File: src/rtl/fwd_src_pipe.sv
// Producer side of the forwarding interface: tracks rd, result class and result data of the
// instructions in EX, MEM and WB, and owns the load handshake that freezes EX/MEM.
module fwd_src_pipe #(
  parameter int unsigned XLEN = 32,
  parameter int unsigned REGW = 5
) (
  input  logic            clk_i,
  input  logic            rst_i,
  input  logic            id_valid_i,
  input  logic [REGW-1:0] id_rd_i,
  input  logic            id_wen_i,
  input  logic            id_is_load_i,
  input  logic [XLEN-1:0] ex_result_i,
  input  logic            mem_ack_i,
  input  logic [XLEN-1:0] mem_rdata_i,
  input  logic            stall_i,
  input  logic            flush_i,
  output logic [REGW-1:0] ex_rd_o,
  output logic [1:0]      ex_inst_o,
  output logic [XLEN-1:0] ex_dat_o,
  output logic [REGW-1:0] mem_rd_o,
  output logic [1:0]      mem_inst_o,
  output logic [XLEN-1:0] mem_dat_o,
  output logic            mem_ack_o,
  output logic            mem_req_o,
  output logic            mem_busy_o,
  output logic [REGW-1:0] wb_rd_o,
  output logic [XLEN-1:0] wb_dat_o,
  output logic            wb_we_o
);

  localparam logic [1:0] ClsNone = 2'b00;
  localparam logic [1:0] ClsAlu  = 2'b01;
  localparam logic [1:0] ClsLoad = 2'b10;

  typedef enum logic [0:0] {StIdle, StWait} load_st_e;

  load_st_e        load_st_q, load_st_d;
  logic [REGW-1:0] ex_rd_q, ex_rd_d;
  logic [1:0]      ex_inst_q, ex_inst_d;
  logic [REGW-1:0] mem_rd_q, mem_rd_d;
  logic [1:0]      mem_inst_q, mem_inst_d;
  logic [XLEN-1:0] mem_alu_q, mem_alu_d;
  logic [REGW-1:0] wb_rd_q, wb_rd_d;
  logic [XLEN-1:0] wb_dat_q, wb_dat_d;

  logic            id_track;
  logic [REGW-1:0] entry_rd;
  logic [1:0]      entry_inst;
  logic            hold;

  // Instructions that do not write, or write x0, never become forwarding sources.
  assign id_track   = id_valid_i & id_wen_i & (id_rd_i != '0);
  assign entry_rd   = id_track ? id_rd_i : '0;
  assign entry_inst = !id_track ? ClsNone : (id_is_load_i ? ClsLoad : ClsAlu);

  assign hold       = (load_st_q == StWait) & ~mem_ack_i;
  assign mem_req_o  = (load_st_q == StWait);
  assign mem_busy_o = hold;
  assign mem_ack_o  = mem_ack_i & (load_st_q == StWait);

  assign ex_rd_o    = ex_rd_q;
  assign ex_inst_o  = ex_inst_q;
  assign ex_dat_o   = (ex_inst_q == ClsAlu) ? ex_result_i : '0;

  assign mem_rd_o   = mem_rd_q;
  assign mem_inst_o = mem_inst_q;
  assign mem_dat_o  = (mem_inst_q == ClsLoad) ? mem_rdata_i : mem_alu_q;

  assign wb_rd_o    = wb_rd_q;
  assign wb_dat_o   = wb_dat_q;
  assign wb_we_o    = (wb_rd_q != '0);

  // Load handshake: WAIT exactly while a load sits in MEM.
  always_comb begin
    load_st_d = load_st_q;
    unique case (load_st_q)
      StIdle: begin
        if (ex_inst_q == ClsLoad) load_st_d = StWait;
      end
      StWait: begin
        if (mem_ack_i) load_st_d = (ex_inst_q == ClsLoad) ? StWait : StIdle;
      end
      default: load_st_d = StIdle;
    endcase
  end

  always_comb begin
    ex_rd_d    = ex_rd_q;
    ex_inst_d  = ex_inst_q;
    mem_rd_d   = mem_rd_q;
    mem_inst_d = mem_inst_q;
    mem_alu_d  = mem_alu_q;
    wb_rd_d    = '0;
    wb_dat_d   = '0;
    if (!hold) begin
      wb_rd_d    = mem_rd_q;
      wb_dat_d   = mem_dat_o;
      mem_rd_d   = ex_rd_q;
      mem_inst_d = ex_inst_q;
      mem_alu_d  = ex_dat_o;
      if (flush_i || stall_i) begin
        ex_rd_d   = '0;
        ex_inst_d = ClsNone;
      end else begin
        ex_rd_d   = entry_rd;
        ex_inst_d = entry_inst;
      end
    end
  end

  always_ff @(posedge clk_i or posedge rst_i) begin
    if (rst_i) begin
      load_st_q  <= StIdle;
      ex_rd_q    <= '0;
      ex_inst_q  <= ClsNone;
      mem_rd_q   <= '0;
      mem_inst_q <= ClsNone;
      mem_alu_q  <= '0;
      wb_rd_q    <= '0;
      wb_dat_q   <= '0;
    end else begin
      load_st_q  <= load_st_d;
      ex_rd_q    <= ex_rd_d;
      ex_inst_q  <= ex_inst_d;
      mem_rd_q   <= mem_rd_d;
      mem_inst_q <= mem_inst_d;
      mem_alu_q  <= mem_alu_d;
      wb_rd_q    <= wb_rd_d;
      wb_dat_q   <= wb_dat_d;
    end
  end

endmodule
File: config.mk
export PLATFORM = asap7
export DESIGN_NAME = fwd_src_pipe
export DESIGN_NICKNAME = d
export VERILOG_FILES = /design/src/rtl/fwd_src_pipe.sv
export SDC_FILE = /design/constraint.sdc
export NUM_CORES = 1
export LEC_CHECK = 0
export BUFFER_PORTS_ARGS = -buffer_cell BUFx2_ASAP7_75t_R
export CORE_AREA = 1 1 11.9 12.1
export CORNER = BC
export CTS_CLUSTER_DIAMETER = 15
export DETAILED_ROUTE_END_ITERATION = 7
export DIE_AREA = 0 0 12.9 13.1
export PLACE_DENSITY_LB_ADDON = 0.3
export SLEW_MARGIN = 20
export SYNTH_ARGS = -nofsm -noshare
export SYNTH_HDL_FRONTEND = slang
export SYNTH_SLANG_ARGS = --single-unit
File: constraint.sdc
# times in ps, capacitances in fF
create_clock -name clk_i -period 250 [get_ports clk_i]
set_input_delay 12.5 -clock clk_i [delete_from_list [all_inputs] [get_ports clk_i]]
set_output_delay 12.5 -clock clk_i [all_outputs]
set_load 1 [all_outputs]
Word-level counts from Yosys, hierarchy flattened
Index checks and enable logic that the tools add are counted.

Output and inout bits: 119. Logic and storage cells: 32. Flip-flop bits (word level): 84. Input bits: 77.

Mux-type cells: 12. Bitwise logic cells: 6. Equal/unequal tests: 3. Reductions and logical operators: 3.

Operator list (number): $mux 32 (3); $mux 5 (3); $reduce_bool 5->1 (2); $mux 2 (3); $and 1x1->1 (4); $eq 2x2->1 const B (2); $eq 2x1->1 const B (1); $mux 1 (2); $not 1->1 (2); $pmux 1 s2 (1); $logic_or 1x1->1 (1).

Depth between registers and ports, before layout
Gate-level depths: netlist of run 1.

Depth in word-level cells: 4. Mapped depth: 6. Mapped depth without buffers: 4.

Worst setup path before layout of run 1
No wires, ideal clock.

Path type: reg2reg. Start point: reg mem_inst_q[1], in the netlist mem_inst_o[1]. End point: reg wb_dat_q[10], in the netlist wb_dat_o[10]. Library setup time: 14.7 ps. Data required time: 235.3 ps. Cell stages (with the launch flop): 5. Setup slack: 104.8 ps. Arrival time: 130.5 ps. Buffers on the path: 1. Period minus slack after synthesis: 145.2 ps. Path through: DFFASRHQNx1 -> INVx2 -> BUFx2 -> AND3x1 -> OA21x2.

Word-level cells in the longest chain between the ends: 3.

RTL lines: start: declaration (line 42) `logic [1:0] mem_inst_q, mem_inst_d;`; start signal: assignment (line 118) `mem_inst_q <= ClsNone;`; start signal: assignment (line 127) `mem_inst_q <= mem_inst_d;`; $eq 2x2->1 (line 68) `assign mem_dat_o = (mem_inst_q == ClsLoad) ? mem_rdata_i : mem_alu_q;`; $mux 32 (line 68); $mux 32 (line 96) `if (!hold) begin`; via wb_dat_d[10] (line 45) `logic [XLEN-1:0] wb_dat_q, wb_dat_d;`; end signal: assignment (line 130) `wb_dat_q <= wb_dat_d;`; end: declaration (line 45).

The timed path passes the listed nets, and every way through them passes these cells. A chain may end at the register's enable or synchronous reset.

Worst setup path after layout of run 1
Start point: reg mem_inst_q[1], in the netlist mem_inst_o[1]. End point: out mem_dat_o[4].

Word-level cells in the longest chain between the ends: 2.

RTL lines: $eq 2x2->1 (line 68); $mux 32 (line 68); end: declaration (line 23) `output logic [XLEN-1:0] mem_dat_o,`.

Every way passes these cells.

==> flow_metrics.py, run 1 <==
metrics = {
    "logic_synthesis": {
        "synthDistinctLibCells": 23,
        "avgSynthCellArea_um2": 0.1361,
        "syn-cell-area_um2": 62.72,
        "yosys_warnings": 1,
        "synth_cells": 461,
        "synth_seq_cells": 84,
        "seq_area_frac_synth_pct": 50.77,
    },
    "clock_network": {
        "clock_tree.htree_level_count": 3,
        "clock-root-buffer": "BUFx4",
        "numClockSinks": 84,
        "path_clk_slew_ps": 18,
        "clock_buffer_depth": 2,
        "worst_skew_pair.late_latency_ps": 47,
        "cts_tree": "built",
        "tritoncts.num_buffers": 9,
    },
    "drt": {
        "detailedRoute.firstPassIterationCount": 4,
        "drt-total-wl_mm": 1.567,
        "highest_routing_layer_actually_used": "M5",
        "dr_wl_m4_um": 201,
        "via_density_per_instance": 6.096,
        "remaining_drc_errors": 0,
        "vias": 5480,
        "m2_length_um": 482,
        "route.m3.wl_um": 779,
        "detail_route.wl_per_cell_um": 1.743,
        "antenna_left": 0,
        "drt_first_iter_violations": 107,
    },
    "layout": {
        "layout.cells.most_common": "BUFx2",
        "multi_input_area_um2": 24.03,
        "layout-area-overhead-vs-synth_pct": 41.82,
        "fillCellCount": 598,
        "finalNonFillerCells": 899,
        "num_antenna_cells": 0,
        "layout-drive-gt1-share_pct": 56.65,
        "seqCellArea_um2": 31.84,
        "design.final.nets": 892,
        "layout.cells.most_common_list": "BUFx2 (287), DFFASRHQNx1 (84), TIEHIx1 (84), INVx1 (83), OA21x2 (71)",
        "final_design_area_no_fill_um2": 88.95,
    },
    "place": {
        "detailed_place_hpwl_mm": 1.093,
        "pre_cts_ws_ps": 86.86,
        "finalWeightedCongestion": 0.5532,
        "placedCellCount": 795,
        "placed_area_um2": 80.85,
        "port_buffers": 195,
    },
    "sta": {
        "final_critical_path_setup_slack_ps": 32.63,
        "fin_crit_ps": 217.4,
        "rsz0062_at_grt": "no",
        "slew_violations": 0,
        "finalSetupViolCount": 0,
        "totalNegativeSetupSlack_ps": 0,
        "maxClockFrequency_mhz": 4600,
        "holdWs_ps": 1.407,
        "worst_clock_skew_ps": 3.072,
        "final-hold-violation-count": 0,
        "slew_headroom_pct": 53.23,
        "layout_worst_path_cycle_share_pct": 86.95,
        "worst_pin_slew_ps": 149.7,
    },
    "power_and_ir_drop": {
        "ir_worst_vdd_uv": 5335,
        "static-leakage-power_uw": 0.05158,
        "power_density_nw_per_um2": 8892,
    },
    "run_status": {
        "run_status": "complete, no violations",
    },
    "floorplanning": {
        "die_h_um": 13.10,
        "floorplan.initialDensity_pct": 53.51,
        "chip_width_um": 12.90,
        "floorplan.die_area_um2": 169.0,
        "floorplan.core_area_um2": 117.2,
        "top_level_ports": 196,
        "std_cell_rows": 40,
    },
    "grt": {
        "largest_net_degree_at_the_start_of_global_routing": 56,
        "gr-usage-all-layers_pct": 11.24,
        "grt_pass1_wl_mm": 2.432,
        "first_global_vias": 5418,
        "grt_remaining_overflow": 0,
    },
    "critical_path": {
        "r2r_start": "mem_req_o$_DFF_PP0_",
        "timing.critical_path.arrival_ps": 205,
        "start_to_end_type_of_the_worst_setup_path": "reg2out",
        "end_kind": "output pin",
        "critical_path_fanout_max": 33,
        "critPathLaunch": "mem_inst_o[1]$_DFFE_PP0N_",
        "critical_path.startpoint_type": "register",
        "critPathRequiredTime_ps": 238,
    },
    "run": {
        "drv.max_cap_violation_count": 0,
    },
    "hold_path": {
        "hold_start": "ex_result_i[19]",
        "worst_hold_path_type": "in2reg",
    },
}
kinds of logic after synthesis:
kind of cell           after synthesis  synth area share (%)
flip-flops                          84                 50.77
buffers and inverters              119                 10.86
other                                1               0.06974
AND/OR/NAND/NOR                    146                 20.50
AO/OA/AOI/OAI                      111                 17.81
registers in the layout, indices dropped and copies added, names as in the netlist:
signal and cells:
wb_rd_o 5, wb_dat_o 32, ex_inst_o 2, mem_req_o 1, mem_rd_o 5, mem_inst_o 2
mem_alu_q 32, ex_rd_o 5
stage by stage:
stage | utilization (%) | total power [uW]
after global routing | 75.88 | 813.6
final | 75.88 | 791.0
after detailed placement | 68.97 | 457.3
after CTS | 75.82 | 789.1
after floorplan | - | 401.5
after global placement | 68.97 | 455.1
what timing repair did:
item                       in CTS  in global routing
hold endpoints to repair       93                  1
setup endpoints to repair       0                  0
hold buffers                   88                  1
gates resized for setup         0                  0
setup buffers                   0                  0
layer usage:
layer,vias up,track usage (%)
M1,2081,-
M2,2857,21.80
M3,426,23.97
M4,116,4.454
M5,0,5.143
M6,0,0
M7,-,0
critical path: stages (launching register included):
cell	delay (ps)
DFFASRHQNx1	47
INVx2	44
AND3x1	32
OR2x2	15
BUFx2	13
power by group:
part           internal (uW)  switching, uW  leakage [uW]
logic                   88.5           81.2        0.0419
clock network            148            164       0.00124
registers                304           5.46       0.00846
total                    540            251        0.0516
synthesized netlist by cell type, drive strengths merged:
cell	instances	area [um2]
BUF	31	2.799
INV	88	4.010
AND3	64	5.599
AO21	33	3.033
NOR2	1	0.08748
AND5	1	0.1166
TIEHI	1	0.04374
AO22	5	0.6561
OA21	71	7.246
OR2	33	2.887
NAND2	7	0.6124
AND4	1	0.1166
AND2	38	3.324
AO32	2	0.2333
DFFASRHQN	84	31.84
OR5	1	0.1166
final cells by class:
cell class                      count  share of cell area, %
Sequential cell                    84                  35.80
Multi-Input combinational cell    257                  27.01
Timing Repair Buffer              291                  24.09
Inverter                           88                  4.524
Tie cell                           84                  4.130
Tap cell                           80                  2.623
Clock buffer                       14                  1.737
Clock inverter                      1                0.08195
final timing paths:
path,slack (ps),end,cells past startpoint
max,33,mem_dat_o[4],4
min,1,mem_alu_q[19]$_DFFE_PP0N_,4
max reg2reg,70,mem_alu_q[3]$_DFFE_PP0N_,4
min reg2reg,49,mem_rd_o[0]$_DFFE_PP0N_,2
max in group asynchronous,175,ex_rd_o[1]$_DFFE_PP0N_,4
min in group asynchronous,2,mem_alu_q[16]$_DFFE_PP0N_,3
No activity file was read; power rests on OpenSTA's default activity.
==> run 2: changes to the inputs <==
--- a/config.mk
+++ b/config.mk
@@ -6,12 +6,12 @@
 export NUM_CORES = 1
 export LEC_CHECK = 0
 export BUFFER_PORTS_ARGS = -buffer_cell BUFx2_ASAP7_75t_R
-export CORE_AREA = 1 1 11.9 12.1
+export CORE_AREA = 1 1 9.3 15.6
 export CORNER = BC
 export CTS_CLUSTER_DIAMETER = 15
 export DETAILED_ROUTE_END_ITERATION = 7
-export DIE_AREA = 0 0 12.9 13.1
-export PLACE_DENSITY_LB_ADDON = 0.3
+export DIE_AREA = 0 0 10.3 16.6
+export PLACE_DENSITY = 0.86
 export SLEW_MARGIN = 20
 export SYNTH_ARGS = -nofsm -noshare
 export SYNTH_HDL_FRONTEND = slang
==> flow_metrics.py, run 2 (synthesis results as in run 1) <==
metrics = {
    "clock_network": {
        "clock_buffer_depth": 2,
        "clock-root-buffer": "BUFx4",
        "tritoncts.num_buffers": 9,
        "clock_tree.htree_level_count": 3,
        "cts_tree": "built",
        "numClockSinks": 84,
        "cts.repair.resized": 0,
        "path_clk_slew_ps": 19,
        "worst_skew_pair.late_latency_ps": 47,
    },
    "sta": {
        "rsz0062_at_grt": "no",
        "finalSetupViolCount": 0,
        "slew_violations": 0,
        "final-hold-violation-count": 0,
        "slew_headroom_pct": 56.74,
        "worst_clock_skew_ps": 2.583,
        "fin_crit_ps": 221.0,
        "worst_pin_slew_ps": 138.4,
        "maxClockFrequency_mhz": 4525,
        "holdWs_ps": 2.075,
        "layout_worst_path_cycle_share_pct": 88.39,
        "totalNegativeSetupSlack_ps": 0,
    },
    "hold_path": {
        "worst_hold_path_type": "in2reg",
        "hold_start": "mem_rdata_i[7]",
    },
    "critical_path": {
        "critPathLaunch": "mem_req_o$_DFF_PP0_",
        "critical-path-top-delay-family": "buffers and inverters",
        "start_to_end_type_of_the_worst_setup_path": "reg2out",
        "critPathRequiredTime_ps": 238,
        "critical_path.startpoint_type": "register",
        "end_kind": "output pin",
        "cpPeakStageDelay_ps": 45,
        "ff2ff_setup_slack_ps": 59,
        "critical_path_fanout_max": 55,
        "timing.critical_path.arrival_ps": 208,
        "worstReg2RegEnd": "ex_rd_o[2]$_DFFE_PP0N_",
        "r2r.worst_path.cells": 4,
        "cp.depth": 3,
        "r2r_start": "mem_req_o$_DFF_PP0_",
        "critical-path-slowest-cell": "OR2x2",
        "critPathCapture": "mem_busy_o",
        "timing.critical_path.buf_inv": 2,
        "cp_cell_sequence": "OR2x2 -> INVx8 -> BUFx2",
    },
    "power_and_ir_drop": {
        "ir_worst_vdd_uv": 3469,
        "static-leakage-power_uw": 0.05163,
        "power_density_nw_per_um2": 8715,
        "post-layout-total-power_uw": 784.4,
    },
    "floorplanning": {
        "top_level_ports": 196,
        "floorplan.die_area_um2": 171.0,
        "die_h_um": 16.60,
        "std_cell_rows": 53,
        "floorplan.initialDensity_pct": 53.05,
        "floorplan.core_area_um2": 118.2,
        "chip_width_um": 10.30,
    },
    "run": {
        "drv.max_cap_violation_count": 0,
    },
    "drt": {
        "vias": 5590,
        "remaining_drc_errors": 0,
        "antenna_left": 0,
        "drt_first_iter_violations": 119,
        "via_density_per_instance": 6.004,
        "detail_route.wl_per_cell_um": 1.785,
        "detailedRoute.firstPassIterationCount": 6,
        "drt-total-wl_mm": 1.662,
    },
    "layout": {
        "fillCellCount": 571,
        "multi_input_area_um2": 24.03,
        "design.final.nets": 897,
        "num_antenna_cells": 0,
        "finalNonFillerCells": 931,
        "layout-drive-gt1-share_pct": 56.97,
        "layout.cells.most_common_list": "BUFx2 (289), DFFASRHQNx1 (84), TIEHIx1 (84), INVx1 (83), OA21x2 (71)",
        "layout.cells.most_common": "BUFx2",
        "seqCellArea_um2": 31.84,
        "layout-area-overhead-vs-synth_pct": 43.49,
    },
    "grt": {
        "grt_pass1_wl_mm": 2.610,
        "gr-usage-all-layers_pct": 11.79,
        "largest_net_degree_at_the_start_of_global_routing": 56,
        "grt_remaining_overflow": 0,
        "first_global_vias": 5575,
    },
    "run_status": {
        "run_status": "complete, no violations",
    },
    "place": {
        "finalWeightedCongestion": 0.5607,
        "detailed_place_hpwl_mm": 1.167,
        "placedCellCount": 821,
        "port_buffers": 195,
    },
}
## run 2: cell types whose count changed in the layout (fill, tap and decap cells not counted)
cell / delta
INVx3: +4
INVx4: +1
BUFx8: -1
BUFx6f: -1
BUFx3: +1
BUFx2: +2
## run 2: worst reg2reg max path, stage by stage, from the launching register on
cell and delay [ps]:
DFFASRHQNx1 45, OR2x2 44, INVx8 34, AO22x1 42
BUFx2 13
## run 2: how the worst min path moves through the flow
stage                     cells after the start                   endpoint  slack, ps
after global placement                        2     ex_rd_o[3]$_DFFE_PP0N_         27
after global routing                          4     wb_dat_o[20]$_DFF_PP0_      0.008
after CTS                                     4  mem_alu_q[17]$_DFFE_PP0N_        0.3
after detailed placement                      2     ex_rd_o[3]$_DFFE_PP0N_         27
after floorplan                               1     ex_rd_o[0]$_DFFE_PP0N_         14
final                                         4      wb_dat_o[7]$_DFF_PP0_          2
## run 2: layout make-up
cell class              instances  area share (%)
flip-flops and latches         84           35.38
multi-input cells             257           26.70
repair buffers                296           24.15
inverters                      88           4.471
tie cells                      84           4.082
well taps                     106           3.434
clock buffers                  10           1.280
clock inverters                 6          0.5022
## run 2: report_power, final
part | internal [uW] | total, uW | switching, uW
Combinational | 89.8 | 173 | 83.6
Clock | 126 | 303 | 177
Sequential | 303 | 308 | 5.13
Total | 519 | 784 | 265
## run 2: metal layers
layer	GRT usage [%]	wire [um]	up-vias
M5	6.297	137	0
M4	3.928	167	138
M2	20.29	453	2899
M7	0	0	-
M3	26.79	903	461
M1	-	-	2092
M6	0	0	0
## run 2: per-stage QoR
stage	util, %	cell area, um2	setup WS [ps]
after detailed placement	68.97	81.55	77.37
after CTS	75.94	89.78	32.75
after global placement	68.97	81.55	81.23
after global routing	76.13	90.00	22.68
final	76.13	90.00	29.02
after floorplan	-	66.35	85.10
## run 2: repair_timing
item | 4_1_cts | 5_1_grt
hold buffers | 91 | 3
setup buffers | 0 | 0
hold endpoints to repair | 108 | 3
==> run 3: changes to the inputs <==
--- a/config.mk
+++ b/config.mk
@@ -6,12 +6,12 @@
 export NUM_CORES = 1
 export LEC_CHECK = 0
 export BUFFER_PORTS_ARGS = -buffer_cell BUFx2_ASAP7_75t_R
-export CORE_AREA = 1 1 9.3 15.6
+export CORE_AREA = 1 1 9.4 15.7
 export CORNER = BC
 export CTS_CLUSTER_DIAMETER = 15
 export DETAILED_ROUTE_END_ITERATION = 7
-export DIE_AREA = 0 0 10.3 16.6
-export PLACE_DENSITY = 0.86
+export DIE_AREA = 0 0 10.4 16.7
+export PLACE_DENSITY = 0.84
 export SLEW_MARGIN = 20
 export SYNTH_ARGS = -nofsm -noshare
 export SYNTH_HDL_FRONTEND = slang
==> flow_metrics.py, run 3 (synthesis results as in run 1) <==
metrics = {
    "sta": {
        "worst_clock_skew_ps": 2.933,
        "layout_worst_path_cycle_share_pct": 88.89,
        "fin_crit_ps": 222.2,
        "slew_violations": 0,
        "finalSetupViolCount": 0,
        "maxClockFrequency_mhz": 4500,
        "final-hold-violation-count": 0,
        "rsz0062_at_grt": "no",
        "worst_pin_slew_ps": 110.0,
        "final_critical_path_setup_slack_ps": 27.76,
        "slew_headroom_pct": 65.62,
        "totalNegativeSetupSlack_ps": 0,
    },
    "floorplanning": {
        "floorplan.die_area_um2": 173.7,
        "std_cell_rows": 54,
        "floorplan.core_area_um2": 122.0,
        "chip_width_um": 10.40,
        "die_h_um": 16.70,
        "top_level_ports": 196,
        "floorplan.initialDensity_pct": 51.40,
    },
    "clock_network": {
        "path_clk_slew_ps": 18,
        "cts_tree": "built",
        "clock-root-buffer": "BUFx4",
        "clock_tree.htree_level_count": 3,
        "worst_skew_pair.late_latency_ps": 47,
        "post_cts_hold_buffer_count": 87,
        "setup_repair_bufs_after_cts": 0,
        "cts.repair.resized": 0,
        "tritoncts.num_buffers": 9,
        "clock_buffer_depth": 2,
        "numClockSinks": 84,
    },
    "critical_path": {
        "critical_path_fanout_max": 55,
        "end_kind": "output pin",
        "timing.critical_path.arrival_ps": 210,
        "critical_path.startpoint_type": "register",
        "cp_cell_sequence": "OR2x2 -> INVx8 -> BUFx2",
        "cpPeakStageDelay_ps": 46,
        "start_to_end_type_of_the_worst_setup_path": "reg2out",
        "critPathRequiredTime_ps": 238,
        "ff2ff_setup_slack_ps": 55,
        "critical-path-slowest-cell": "OR2x2",
        "timing.critical_path.buf_inv": 2,
        "critical-path-top-delay-family": "buffers and inverters",
    },
    "layout": {
        "layout.cells.most_common": "BUFx2",
        "layout-area-overhead-vs-synth_pct": 42.86,
        "fillCellCount": 638,
        "layout.cells.most_common_list": "BUFx2 (287), DFFASRHQNx1 (84), TIEHIx1 (84), INVx1 (83), OA21x2 (71)",
        "layout-drive-gt1-share_pct": 56.65,
        "design.final.nets": 894,
        "num_antenna_cells": 0,
    },
    "place": {
        "pre_cts_ws_ps": 75.65,
        "detailed_place_hpwl_mm": 1.160,
        "finalWeightedCongestion": 0.5560,
        "port_buffers": 195,
    },
    "hold_path": {
        "worst_hold_path_type": "in2async",
    },
    "drt": {
        "drt_first_iter_violations": 73,
        "vias": 5560,
        "remaining_drc_errors": 0,
        "detailedRoute.firstPassIterationCount": 4,
        "via_density_per_instance": 5.998,
        "drt-total-wl_mm": 1.620,
        "detail_route.wl_per_cell_um": 1.748,
        "antenna_left": 0,
    },
    "grt": {
        "gr-usage-all-layers_pct": 11.53,
        "grt_pass1_wl_mm": 2.585,
        "largest_net_degree_at_the_start_of_global_routing": 56,
        "grt_remaining_overflow": 0,
        "first_global_vias": 5503,
    },
    "power_and_ir_drop": {
        "ir_worst_vdd_uv": 3012,
        "power_density_nw_per_um2": 8515,
        "static-leakage-power_uw": 0.05142,
    },
    "run": {
        "drv.max_cap_violation_count": 0,
    },
    "run_status": {
        "run_status": "complete, no violations",
    },
}
-- run 3: cell count changes in the layout (fill, tap and decap cells not counted) --
cell	before	now
BUFx2	289	287
INVx3	6	3
INVx4	1	0
-- run 3: worst reg2reg max path, stage by stage (launching register included) --
cell,delay [ps]
DFFASRHQNx1,45
OR2x2,44
INVx8,37
AO22x1,41
BUFx2,14
-- run 3: metrics by stage --
stage,util (%),hold WS (ps),instance area (um2),total power (uW),std cells
2_1_floorplan,-,14.45,66.35,401.5,544
3_3_place_gp,66.87,26.76,81.60,454.9,823
6_report,73.43,0.2381,89.61,763.0,927
4_1_cts,73.19,0.5285,89.32,761.4,923
3_5_place_dp,66.87,26.99,81.60,457.1,823
5_1_grt,73.43,0.07682,89.61,787.2,927
-- run 3: cell type report --
cell class                 instances  area (um2)  area share (%)
clock inverter                     2      0.1458          0.1627
inverter                          88       4.024           4.491
clock buffer                      11       1.225           1.367
tie                               84       3.674           4.100
tap                              108       3.149           3.514
multi-input combinational        257       24.03           26.81
sequential                        84       31.84           35.54
timing repair buffer             293       21.52           24.02
-- run 3: report_power, final --
part	total (uW)	internal (uW)	switching, uW	leakage (uW)
Sequential	310	304	5.66	0.00846
Combinational	171	88.7	82.0	0.0419
Clock	283	122	161	0.00105
-- run 3: worst paths after layout --
path / end / from / cells after the start
worst max-delay path: mem_busy_o / mem_req_o$_DFF_PP0_ / 3
worst min-delay path: wb_rd_o[1]$_DFF_PP0_ / rst_i / 4
worst max register to register: ex_rd_o[4]$_DFFE_PP0N_ / mem_req_o$_DFF_PP0_ / 4
worst min register to register: mem_req_o$_DFF_PP0_ / ex_inst_o[0]$_DFFE_PP0N_ / 1
max in group asynchronous: mem_alu_q[4]$_DFFE_PP0N_ / rst_i / 4
min in group clk_i: wb_dat_o[7]$_DFF_PP0_ / mem_rdata_i[7] / 4
-- run 3: per-layer routing --
metal  up-vias  track usage [%]  routed length [um]
M1        2083                -                   -
M2        2901            20.43                 450
M3         440            26.30                 894
M4         136            4.314                 173
M5           0            4.913                 101
M6           0                0                   0
M7           -                0                   0
